==> src/rtl/cmp_pkg.sv <==
// Shared result codes and controller states for the sequential magnitude comparator.
package cmp_pkg;

  localparam logic [2:0] CMP_NONE = 3'b000;
  localparam logic [2:0] CMP_EQ   = 3'b001;
  localparam logic [2:0] CMP_LT   = 3'b010;
  localparam logic [2:0] CMP_GT   = 3'b100;

  typedef enum logic [1:0] {
    IDLE = 2'd0,
    RUN  = 2'd1,
    DONE = 2'd2
  } state_t;

endpackage

==> src/rtl/chunk_compare.sv <==
// Unsigned equality / less-than of two CHUNK-bit slices.
// Purely combinational, so it adds no latency and applies no backpressure.
module chunk_compare #(
  parameter int CHUNK = 2
) (
  input  logic [CHUNK-1:0] x,
  input  logic [CHUNK-1:0] z,
  output logic             eq,
  output logic             lt
);

  assign eq = (x == z);
  assign lt = (x < z);

endmodule

==> src/rtl/seq_magnitude_comparator.sv <==
// MSB-first chunked magnitude compare with early exit; 1..NCHUNK cycles per result.
// Holds y/out_valid indefinitely under out_ready=0; in_ready only in IDLE.
module seq_magnitude_comparator
  import cmp_pkg::*;
#(
  parameter int WIDTH = 8,
  parameter int CHUNK = 2
) (
  input  logic             clk,
  input  logic             rst_n,
  input  logic [WIDTH-1:0] a,
  input  logic [WIDTH-1:0] b,
  input  logic             signed_mode,
  input  logic             in_valid,
  output logic             in_ready,
  output logic [2:0]       y,
  output logic             out_valid,
  input  logic             out_ready,
  output logic             busy
);

  localparam int NCHUNK = WIDTH / CHUNK;
  localparam int IDXW   = (NCHUNK > 1) ? $clog2(NCHUNK) : 1;

  generate
    if (WIDTH < 2 || CHUNK < 1 || CHUNK > WIDTH || (WIDTH % CHUNK) != 0) begin : g_bad_params
      $error("seq_magnitude_comparator: illegal WIDTH/CHUNK combination");
    end
  endgenerate

  state_t            state_q, state_d;
  logic [WIDTH-1:0]  a_q, a_d;
  logic [WIDTH-1:0]  b_q, b_d;
  logic [IDXW-1:0]   idx_q, idx_d;
  logic [2:0]        y_q, y_d;

  logic [CHUNK-1:0]  a_chunk, b_chunk;
  logic              ch_eq, ch_lt;

  assign a_chunk = a_q[int'(idx_q)*CHUNK +: CHUNK];
  assign b_chunk = b_q[int'(idx_q)*CHUNK +: CHUNK];

  chunk_compare #(.CHUNK(CHUNK)) u_chunk_compare (
    .x  (a_chunk),
    .z  (b_chunk),
    .eq (ch_eq),
    .lt (ch_lt)
  );

  always_comb begin
    state_d = state_q;
    a_d     = a_q;
    b_d     = b_q;
    idx_d   = idx_q;
    y_d     = y_q;
    case (state_q)
      IDLE: begin
        if (in_valid) begin
          a_d = a;
          b_d = b;
          // Offset-binary: flipping both sign bits lets the unsigned chunk compare order signed values.
          if (signed_mode) begin
            a_d[WIDTH-1] = ~a[WIDTH-1];
            b_d[WIDTH-1] = ~b[WIDTH-1];
          end
          idx_d   = IDXW'(NCHUNK - 1);
          state_d = RUN;
        end
      end
      RUN: begin
        if (!ch_eq) begin
          y_d     = ch_lt ? CMP_LT : CMP_GT;
          state_d = DONE;
        end else if (idx_q == '0) begin
          y_d     = CMP_EQ;
          state_d = DONE;
        end else begin
          idx_d = idx_q - 1'b1;
        end
      end
      DONE: begin
        if (out_ready) begin
          state_d = IDLE;
        end
      end
      default: state_d = IDLE;
    endcase
  end

  always_ff @(posedge clk or negedge rst_n) begin
    if (!rst_n) begin
      state_q <= IDLE;
      a_q     <= '0;
      b_q     <= '0;
      idx_q   <= '0;
      y_q     <= CMP_NONE;
    end else begin
      state_q <= state_d;
      a_q     <= a_d;
      b_q     <= b_d;
      idx_q   <= idx_d;
      y_q     <= y_d;
    end
  end

  assign in_ready  = (state_q == IDLE);
  assign busy      = (state_q != IDLE);
  assign out_valid = (state_q == DONE);
  assign y         = y_q;

endmodule

==> config.mk <==
export PLATFORM = asap7
export DESIGN_NAME = seq_magnitude_comparator
export DESIGN_NICKNAME = d
export VERILOG_FILES = /design/src/rtl/cmp_pkg.sv /design/src/rtl/chunk_compare.sv /design/src/rtl/seq_magnitude_comparator.sv
export SDC_FILE = /design/constraint.sdc
export NUM_CORES = 1
export LEC_CHECK = 0
export ABC_AREA = 1
export BUFFER_PORTS_ARGS = -buffer_cell BUFx2_ASAP7_75t_R
export CAP_MARGIN = 0
export CORE_ASPECT_RATIO = 1.1
export CORE_MARGIN = 2.5
export CORE_UTILIZATION = 56
export CORNER = WC
export CTS_CLUSTER_DIAMETER = 40
export DETAILED_ROUTE_END_ITERATION = 6
export PLACE_DENSITY = 0.89
export SLEW_MARGIN = 20
export SYNTH_ARGS = -nofsm -noshare
export SYNTH_HDL_FRONTEND = slang
export SYNTH_SLANG_ARGS = --single-unit
==> constraint.sdc <==
# times in ps, capacitances in fF
create_clock -name clk -period 600 [get_ports clk]
set_clock_uncertainty 5 [all_clocks]
set_input_delay 30 -clock clk [delete_from_list [all_inputs] [get_ports clk]]
set_output_delay 30 -clock clk [all_outputs]
set_load 0.5 [all_outputs]
Word level (Yosys, flattened, before mapping). Cells that the tools add are included.

Muxes and demuxes: 14. Reduce and logical (&&, ||, !) cells: 8. Shifts and indexed selects: 2. Add/sub/neg operators: 1. Order comparisons: 1. Bitwise logic cells: 2. Eq/ne operators: 9.

Operator list (count): indexed part select 8 x 4 -> 2 bit (2); 2-to-1 mux 2 bit (7); 2-to-1 mux 3 bit (3); inequality test 2 bit (second input constant) (3); one-hot mux 2 bit (3 select lines) (1); logical NOT 2 bit (2); inequality test 2 x 1 -> 1 bit (second input constant) (2); one-hot mux 2 bit (2 select lines) (1); AND reduction 2 bit (2); AND reduction 4 bit (1); nonzero test 2 bit (2); inequality test 3 bit (second input constant) (1); AND reduction 3 bit (1); == test 2 x 1 -> 1 bit (second input constant) (1); == test 2 bit (1); == test 2 bit (second input constant) (1); less-than comparator 2 bit (1); 2-to-1 mux 1 bit (2); NOT 1 bit (2); subtractor 2 x 1 -> 2 bit (second input constant) (1).

Bits of input ports: 21. Output and inout bits: 6. Bits in registers: 23.

Longest topological paths before layout. Gate-level depths: netlist of run 1.

Depth after elaboration: 4. Mapped depth: 11. Gate-level depth less buffers: 9.

By module. From an unflattened synthesis of run 1, not the netlist that was laid out.

Cell total of the unflattened synthesis: 131. Area, all modules: 18.356 um^2.

By module, submodules not included: seq_magnitude_comparator (sequential area each 8.719 um^2, cells an instance 121, area each 17.336 um^2, times used 1); chunk_compare (sequential area each 0.000 um^2, cells an instance 10, area each 1.021 um^2, times used 1).

Worst setup path after synthesis of run 1. No wires, ideal clock.

Path type: reg-to-reg. Start point: reg idx_q[0]. End point: reg idx_q[0]. Period minus slack after synthesis: 443.6 ps. Slack: 156.4 ps. Arrival: 402.9 ps. Required time: 559.3 ps. Buffers on the path: 2. Cell stages (with the launch flop): 12. Cells stage by stage: DFFASRHQNx1 -> BUFx12f -> INVx8 -> BUFx12f -> NOR2x2 -> OAI21x1 -> NAND2x2 -> XOR2x2 -> NOR2x2 -> AOI21x1 -> NAND2x1 -> NAND2x2.

Longest elaborated chain between the ends: 4. Elaborated cells between the ends (all ways): 11. Those cells by class: add/sub (1); eq/ne (3); shift (2); mux (3); reduce/logical (2).

Ends and longest elaborated chain: start, declared (RTL line seq_magnitude_comparator.sv:34) `logic [IDXW-1:0] idx_q, idx_d;`; start signal, assigned (RTL line seq_magnitude_comparator.sv:101) `idx_q <= idx_d;`; indexed part select 8 x 4 -> 2 bit (tied with other cells) (RTL line seq_magnitude_comparator.sv:40) `assign a_chunk = a_q[int'(idx_q)*CHUNK +: CHUNK];`; == test 2 bit / 2-to-1 mux 2 bit (equally long branches) (RTL line chunk_compare.sv:12, seq_magnitude_comparator.sv:74); inequality test 2 bit (no source line) / 2-to-1 mux 2 bit (equally long branches); AND reduction 4 bit (no source line) / one-hot mux 2 bit (2 select lines) (equally long branches).

Parallel ways exist; a longest one is shown, timed or not. The select of a mux whose other input is x is not followed. A chain may end at the register's enable or synchronous reset.

Worst setup path in the final report of run 1. Ends and elaborated chain as after synthesis.

==> impl_metrics.ini, run 1 <==
[place]
hpwlAfterDp_um = 282
gp_congestion = 0.440
dp.cells = 225
io_buffers = 26
dp_slack_ps = 91.1
dpl_cell_area_um2 = 23.3

[drt]
drtAntennaViolNets = 0
routed_wl_um = 375
via_per_inst = 5.33
vias = 1392
wl_m3_um = 201
first_pass_iters = 4
wl_per_cell_um = 1.44
drtIter0Drc = 36
routed-wl-m4_um = 34
drt-m2-wl_um = 114
drc = 0

[power]
internal-power_w = 0.000129
switching_share_pct = 45.1
power.density_mw_per_mm2 = 9090
pwr-share-comb_pct = 59.2
seqPwrFrac_pct = 34.1
ir_drop_v = 0.00656
power_switching_w = 0.000106
p_clk_share_pct = 6.7
p_leak_nw = 221

[sta]
rsz0062_at_grt = no
drv_slew = 0
fmax_mhz = 1940
slew_headroom_pct = 41.6
setup_tns_ps = 0
fin_hold_ws_ps = 6.65
finalCritPeriodShare_pct = 85.9
finalHoldViolations = 0
fin_ws_ps = 84.3
worst_pin_slew_ps = 187
finalSetupViolCount = 0
period_minus_slack_ps = 516

[synth]
ys_top_cells_by_count = DFFASRHQNx1, NOR2x1, AO21x1
syn_area_um2 = 20.1
ys_async_sr_fraction_pct = 100
synth_seq_area_share_pct = 43.4
yosysTopAreaCellShare_pct = 43.4
ys_warn_count = 1
synthCells = 138
syn_area_per_cell_um2 = 0.146
yosysMostFrequentCell = DFFASRHQNx1
synth_top_flop_cell = DFFASRHQNx1
ys_seq_elements = 23
synth_cell_types = 22
synth_top_area_cell = DFFASRHQNx1
synth_area_leaders = DFFASRHQNx1, NOR2x1, AO21x1, NAND2x1, OAI21x1

[status]
status = finished clean

[floorplanning]
pin_count = 27
core_um2 = 33.7
rows = 22
die_w_um = 10.7
die_y_um = 11.3
dieArea_um2 = 121
initial_core_util_pct = 59.7

[setup_path]
required_ps = 648
critPathMaxFanout = 8
cp-start-kind = register
path_class = register to register
cp.arrival_ps = 564
critPathMaxStageDelay_ps = 176
reg2reg_from = idx_q[0]
rrSetupSlack_ps = 84
r2r-end = idx_q[0]
slowest_stage = DFFASRHQNx1
crit_chain = BUFx2 -> AOI21x1 -> NAND2x1 -> OAI21x1 -> XOR2x2 -> NOR2x2 -> AOI21x1 -> NAND2x1 -> NAND2x2
cp-end-kind = register
worst_r2r_path_depth = 9

[cts]
clock-sinks = 23
cts.path.max_buffers = 2
htreeDepth = 1
clk_latency_ps = 73
numCtsBuffers = 3
cts_root_buffer = BUFx2
cts_resized = 0
clk_pin_slew_ps = 60
cts_post_setup_buffers_inserted = 0
hold_buffers = 32
cts_tree = done

[flow_run]
cap_violations = 0

[final_layout]
nets = 239
final_cells = 261
syn_to_final_growth_pct = 28.9
nFillCells = 185
n_antenna_cell = 0
fin_area_um2 = 25.9
drive_gt1_share_pct = 38.2

[worst_hold_path]
holdPathEnd = b_q[7]
hp-start = b[7]
hp-class = primary input to register
min_path_cells = 3

[global_route]
grt_remaining_overflow = 0
grt_max_degree = 27
grt_first_pass_wirelength_um = 633
grt_pass1_vias = 1434
grt_use_total_pct = 4.11
-- cell families after synthesis --
logic type      Yosys count  synth area share (%)
flops                    23                  43.4
other cells               1                 0.218
xor+xnor                  4                  3.19
compound gates           36                  17.9
simple gates             53                  26.1
buf+inv                  21                  9.14
-- worst max-delay path, delay by kind of cell (launching register included) --
| family | cells | cell delay, ps |
|---|---|---|
| XOR/XNOR | 1 | 65 |
| buffers and inverters | 1 | 67 |
| AND/OR/NAND/NOR | 4 | 105 |
| flip-flops | 1 | 176 |
| AO/OA/AOI/OAI | 3 | 76 |
-- area by class of cell --
class / count / area [um^2] / share of cell area (%)
tap: 44 / 1.28 / 4.95
inverter: 14 / 0.714 / 2.76
sequential: 23 / 8.72 / 33.7
timing repair buffer: 60 / 4.39 / 16.9
clock buffer: 4 / 0.292 / 1.13
multi-input combinational: 93 / 9.49 / 36.7
tie: 23 / 1.01 / 3.89
-- power by group through the flow --
| stage | logic (W) | clock network [W] | registers [W] |
|---|---|---|---|
| 2_1_floorplan | 0.000138 | 0 | 0.0000740 |
| 3_3_place_gp | 0.000134 | 0 | 0.0000810 |
| 3_5_place_dp | 0.000137 | 0 | 0.0000814 |
| 4_1_cts | 0.000140 | 0.0000158 | 0.0000803 |
| 5_1_grt | 0.000147 | 0.0000169 | 0.0000817 |
| 6_report | 0.000139 | 0.0000158 | 0.0000802 |
-- cell usage in the layout (no fill, tap or decap), drive strengths merged --
cell type  count
NAND2         20
TIEHI         23
NAND3          1
AND3           1
AOI21          7
NOR3           1
INV           14
DFFASRHQN     23
NOR2          24
XOR2           4
AND2           5
OR2            1
AO21          20
BUF           64
OA21           1
OAI21          8
-- registers in the layout, summed over array words and instances, names as in the netlist --
signal and count:
idx_q 2, state_q 2, a_q 8, y 3
b_q 8
-- stage by stage --
stage                     total power (W)  util, %
after detailed placement         0.000218     69.1
after global routing             0.000245     76.9
final                            0.000235     76.9
after global placement           0.000215     69.1
after floorplan                  0.000212        -
after CTS                        0.000236     76.9
-- layer usage --
layer	up-vias	share of wire, %	track usage (%)
M7	-	0	0
M6	0	0	0
M5	0	6.7	2.29
M4	21	9.1	2.20
M3	53	54	8.63
M2	753	30	6.92
M1	565	-	-
-- how the worst max path moves through the flow --
stage                        start  endpoint  slack [ps]
after floorplan           idx_q[0]  idx_q[0]         156
after global placement    idx_q[0]  idx_q[0]         101
after detailed placement  idx_q[0]  idx_q[1]          91
after CTS                 idx_q[0]  idx_q[0]          88
after global routing      idx_q[0]  idx_q[0]          70
final                     idx_q[0]  idx_q[0]          84
No activity file was read; power rests on OpenSTA's default activity.
==> inputs of run 2 (changes only) <==
--- a/config.mk
+++ b/config.mk
@@ -6,10 +6,10 @@
 export NUM_CORES = 1
 export LEC_CHECK = 0
 export ABC_AREA = 1
-export BUFFER_PORTS_ARGS = -buffer_cell BUFx2_ASAP7_75t_R
+export BUFFER_PORTS_ARGS = -buffer_cell BUFx4_ASAP7_75t_R
 export CAP_MARGIN = 0
 export CORE_ASPECT_RATIO = 1.1
-export CORE_MARGIN = 2.5
+export CORE_MARGIN = 1
 export CORE_UTILIZATION = 56
 export CORNER = WC
 export CTS_CLUSTER_DIAMETER = 40
==> run 2 against run 1 <==
Compared with the run above: global-route usage up 2.8 points; via count fell by 5.2%; die area decreased by 47%; core utilization fell by 0.91 points.
==> impl_metrics.ini, run 2 (synthesized netlist as in run 1, its figures left out) <==
[floorplanning]
initial_core_util_pct = 59.7
pin_count = 27
die_y_um = 8.28
rows = 22
die_w_um = 7.71
core_um2 = 33.7
dieArea_um2 = 63.9

[place]
gp_congestion = 0.468
io_buffers = 26
dpl_cell_area_um2 = 24.1
hpwlAfterDp_um = 250

[cts]
htreeDepth = 1
numCtsBuffers = 3
cts.path.max_buffers = 2
clock-sinks = 23
clk_latency_ps = 71
clk_pin_slew_ps = 56
cts_tree = done
cts_root_buffer = BUFx2
cts_resized = 0

[sta]
rsz0062_at_grt = no
finalCritPeriodShare_pct = 87.2
period_minus_slack_ps = 523
finalSetupViolCount = 0
fmax_mhz = 1910
slew_headroom_pct = 37.6
drv_slew = 0
setup_tns_ps = 0
worst_pin_slew_ps = 200
finalHoldViolations = 0

[setup_path]
cp-end-kind = register
cp-start-kind = register
path_class = register to register
cp.arrival_ps = 563
critPathMaxFanout = 9
required_ps = 640

[final_layout]
n_antenna_cell = 0
drive_gt1_share_pct = 33.7
fin_area_um2 = 25.6
final_cell_mix = BUFx4, DFFASRHQNx1, TIEHIx1, NOR2x1, BUFx2
nFillCells = 181
syn_to_final_growth_pct = 27.4
nets = 224
layout_commonest_cell = BUFx4

[global_route]
grt_use_total_pct = 6.92
grt_max_degree = 25
grt_first_pass_wirelength_um = 570
grt_pass1_vias = 1330
grt_remaining_overflow = 0

[worst_hold_path]
hp-class = primary input to register

[drt]
drtAntennaViolNets = 0
vias = 1320
drtIter0Drc = 19
routed_wl_um = 321
wl_per_cell_um = 1.30
via_per_inst = 5.37
drc = 0
first_pass_iters = 2

[status]
status = finished clean

[power]
ir_drop_v = 0.00679
p_leak_nw = 229
power.density_mw_per_mm2 = 9310

[flow_run]
cap_violations = 0
## run 2: changes by cell type in the layout (fill, tap and decap cells not counted), sizes merged
| cell | before | now |
|---|---|---|
| BUF | 64 | 49 |
## run 2: timing repair
| action | 4_1_cts | 5_1_grt |
|---|---|---|
| hold endpoints to repair | 38 | 0 |
| hold buffers | 17 | 0 |
| setup buffers | 0 | 0 |
## run 2: final cells by class
class / instances / area (um^2) / area share [%]
Inverter: 14 / 0.714 / 2.79
Clock buffer: 4 / 0.292 / 1.14
Timing Repair Buffer: 45 / 4.08 / 16.0
Tie cell: 23 / 1.01 / 3.93
Multi-Input combinational cell: 93 / 9.49 / 37.1
Sequential cell: 23 / 8.72 / 34.1
Tap cell: 44 / 1.28 / 5.01
## run 2: worst paths after layout
check                                 to  slack, ps      from  cells past startpoint
worst min register to register      y[2]         76      y[2]                      1
max in group asynchronous           y[1]        528     rst_n                      3
min in group asynchronous         a_q[6]         18     rst_n                      3
worst max register to register  idx_q[1]         77  idx_q[0]                      9
worst min-delay path              a_q[0]         11      a[0]                      3
worst max-delay path            idx_q[1]         77  idx_q[0]                      9
## run 2: metrics by stage
| step | hold WS (ps) | instances | total power [W] | worst slack [ps] | utilization, % |
|---|---|---|---|---|---|
| 2_1_floorplan | -3.25 | 160 | 0.000212 | 156 | - |
| 3_3_place_gp | 45.9 | 225 | 0.000219 | 97.3 | 71.4 |
| 3_5_place_dp | 46.4 | 225 | 0.000222 | 82.6 | 71.4 |
| 5_1_grt | 7.47 | 246 | 0.000249 | 60.6 | 76.0 |
| 4_1_cts | 9.55 | 246 | 0.000239 | 75.2 | 76.0 |
| 6_report | 11.1 | 246 | 0.000238 | 77.0 | 76.0 |
## run 2: worst max-delay path, stage by stage, from the launching register on
cell	delay, ps
DFFASRHQNx1	179
BUFx2	66
AOI21x1	17
NAND2x1	28
OAI21x1	24
XOR2x2	66
NOR2x2	23
AOI21x1	33
NAND2x1	33
NAND2x2	20
## run 2: where the power goes
group          switching, W  total [W]  internal, W  leakage (nW)
Combinational     0.0000753   0.000142    0.0000669           171
Clock             0.0000101  0.0000154   0.00000529          3.77
Sequential        0.0000203  0.0000805    0.0000601          53.4
Total              0.000106   0.000238     0.000132           229
## run 2: per-layer routing
layer  wire [um]  vias up  GRT usage, %
M7             0        -             0
M6             0        0             0
M5            16        0          3.17
M4            23       20          2.02
M3           173       53          15.1
M2           108      712          13.2
M1             -      535             -
==> inputs of run 3 (changes only) <==
--- a/config.mk
+++ b/config.mk
@@ -10,11 +10,12 @@
 export CAP_MARGIN = 0
 export CORE_ASPECT_RATIO = 1.1
 export CORE_MARGIN = 1
-export CORE_UTILIZATION = 56
+export CORE_UTILIZATION = 58
 export CORNER = WC
+export CTS_BUF_LIST = BUFx8_ASAP7_75t_R
 export CTS_CLUSTER_DIAMETER = 40
 export DETAILED_ROUTE_END_ITERATION = 6
-export PLACE_DENSITY = 0.89
+export PLACE_DENSITY = 0.91
 export SLEW_MARGIN = 20
 export SYNTH_ARGS = -nofsm -noshare
 export SYNTH_HDL_FRONTEND = slang
==> run 3 against run 2 <==
Compared with the run above: register-to-register slack improved by 8 ps; global-route usage decreased by 0.27 points; via count decreased by 3.9%; critical endpoint unchanged.
==> impl_metrics.ini, run 3 (synthesized netlist as in run 1, its figures left out) <==
[power]
power.density_mw_per_mm2 = 9950
p_leak_nw = 222
ir_drop_v = 0.00719

[setup_path]
worst_r2r_path_depth = 9
cp.arrival_ps = 546
critPathMaxStageDelay_ps = 165
slowest_stage = DFFASRHQNx1
endpoint = idx_q[1]
required_ps = 631
path_class = register to register
path_buf_inv = 1
startpoint = idx_q[0]
crit_family = flip-flops
rrSetupSlack_ps = 85
critPathMaxFanout = 9
cp-end-kind = register
crit_chain = BUFx2 -> AOI21x1 -> NAND2x1 -> OAI21x1 -> XOR2x2 -> NOR2x2 -> AOI21x1 -> NAND2x1 -> NAND2x2
cp-start-kind = register
reg2reg_from = idx_q[0]
cp_num_cells = 9
r2r-end = idx_q[1]

[global_route]
grt_remaining_overflow = 0
grt_max_degree = 24
grt_first_pass_wirelength_um = 535
grt_use_total_pct = 6.65
grt_pass1_vias = 1260

[cts]
clk_pin_slew_ps = 23
clk_latency_ps = 64
htreeDepth = 1
cts_post_setup_buffers_inserted = 0
cts.path.max_buffers = 2
cts_root_buffer = BUFx8
numCtsBuffers = 3
clock-sinks = 23
cts_tree = done

[drt]
first_pass_iters = 2
drc = 0
drtAntennaViolNets = 0
routed.top_layer = M5
wl_m3_um = 168
drt-m2-wl_um = 105
vias = 1269
drtIter0Drc = 29
routed-wl-m4_um = 23
via_per_inst = 5.49
wl_per_cell_um = 1.36
routed_wl_um = 315

[floorplanning]
die_w_um = 7.61
core_um2 = 33.0
die_y_um = 8.17
rows = 22
pin_count = 27
dieArea_um2 = 62.2
initial_core_util_pct = 60.8

[final_layout]
syn_to_final_growth_pct = 23.4
n_antenna_cell = 0
nets = 209
final_cell_mix = BUFx4, DFFASRHQNx1, TIEHIx1, NOR2x1, AO21x1
seqCellArea_um2 = 8.72
drive_gt1_share_pct = 27.8
final_cells = 231
layout_commonest_cell = BUFx4
multiInputGateArea_um2 = 9.49
final_util_pct = 75.1
nFillCells = 163

[place]
hpwlAfterDp_um = 252
gp_congestion = 0.459
io_buffers = 26
dp_slack_ps = 86.9
dp.cells = 225

[sta]
finalCritPeriodShare_pct = 85.8
fin_hold_ws_ps = 2.31
drv_slew = 0
rsz0062_at_grt = no
period_minus_slack_ps = 515
fin_ws_ps = 85.0
setup_tns_ps = 0
worst_pin_slew_ps = 211
finalSetupViolCount = 0
slew_headroom_pct = 34.0
finalHoldViolations = 0
fmax_mhz = 1940

[worst_hold_path]
hp-class = primary input to register

[status]
status = finished clean

[flow_run]
cap_violations = 0
## run 3: changes by cell type in the layout (fill, tap and decap cells not counted)
cell | previous run | this run
BUFx2 | 22 | 3
BUFx8 | 0 | 3
BUFx5 | 1 | 0
BUFx6f | 0 | 1
INVx1 | 13 | 14
## run 3: metal layers
metal  up-vias  GRT usage (%)
M7           -              0
M4          19           2.05
M3          67           14.2
M1         505              -
M5           0           3.20
M2         678           13.0
M6           0              0
## run 3: what timing repair did
item,4_1_cts,5_1_grt
hold buffers,2,0
gates resized for setup,0,0
endpoints found under the hold margin,23,0
## run 3: power by group
part,switching (W),leakage [nW],internal (W)
Clock,0.0000104,10.3,0.0000136
Sequential,0.0000202,53.4,0.0000605
Combinational,0.0000755,158,0.0000663
## run 3: layout make-up
type                    count  share of cell area, %
inverters                  14                   2.88
clock buffers               3                   2.12
clock inverters             1                  0.176
multi-input cells          93                   38.3
well taps                  44                   5.17
repair buffers             30                   12.2
tie cells                  23                   4.06
flip-flops and latches     23                   35.2
## run 3: worst min path at each step
| stage | startpoint | end | slack, ps | cells past startpoint |
|---|---|---|---|---|
| final | b[4] | b_q[4] | 2 | 2 |
| after global routing | b[3] | b_q[3] | 0.8 | 2 |
| after CTS | b[4] | b_q[4] | 2 | 2 |
| after detailed placement | rst_n | b_q[3] | 47 | 1 |
| after global placement | rst_n | b_q[1] | 46 | 1 |
| after floorplan | rst_n | a_q[0] | -3 | 0 |
## run 3: stage by stage
stage | power (W) | area [um^2]
global placement | 0.000219 | 24.1
CTS | 0.000248 | 24.8
floorplan | 0.000212 | 21.1
detailed placement | 0.000223 | 24.1
finish | 0.000247 | 24.8
global route | 0.000257 | 24.8
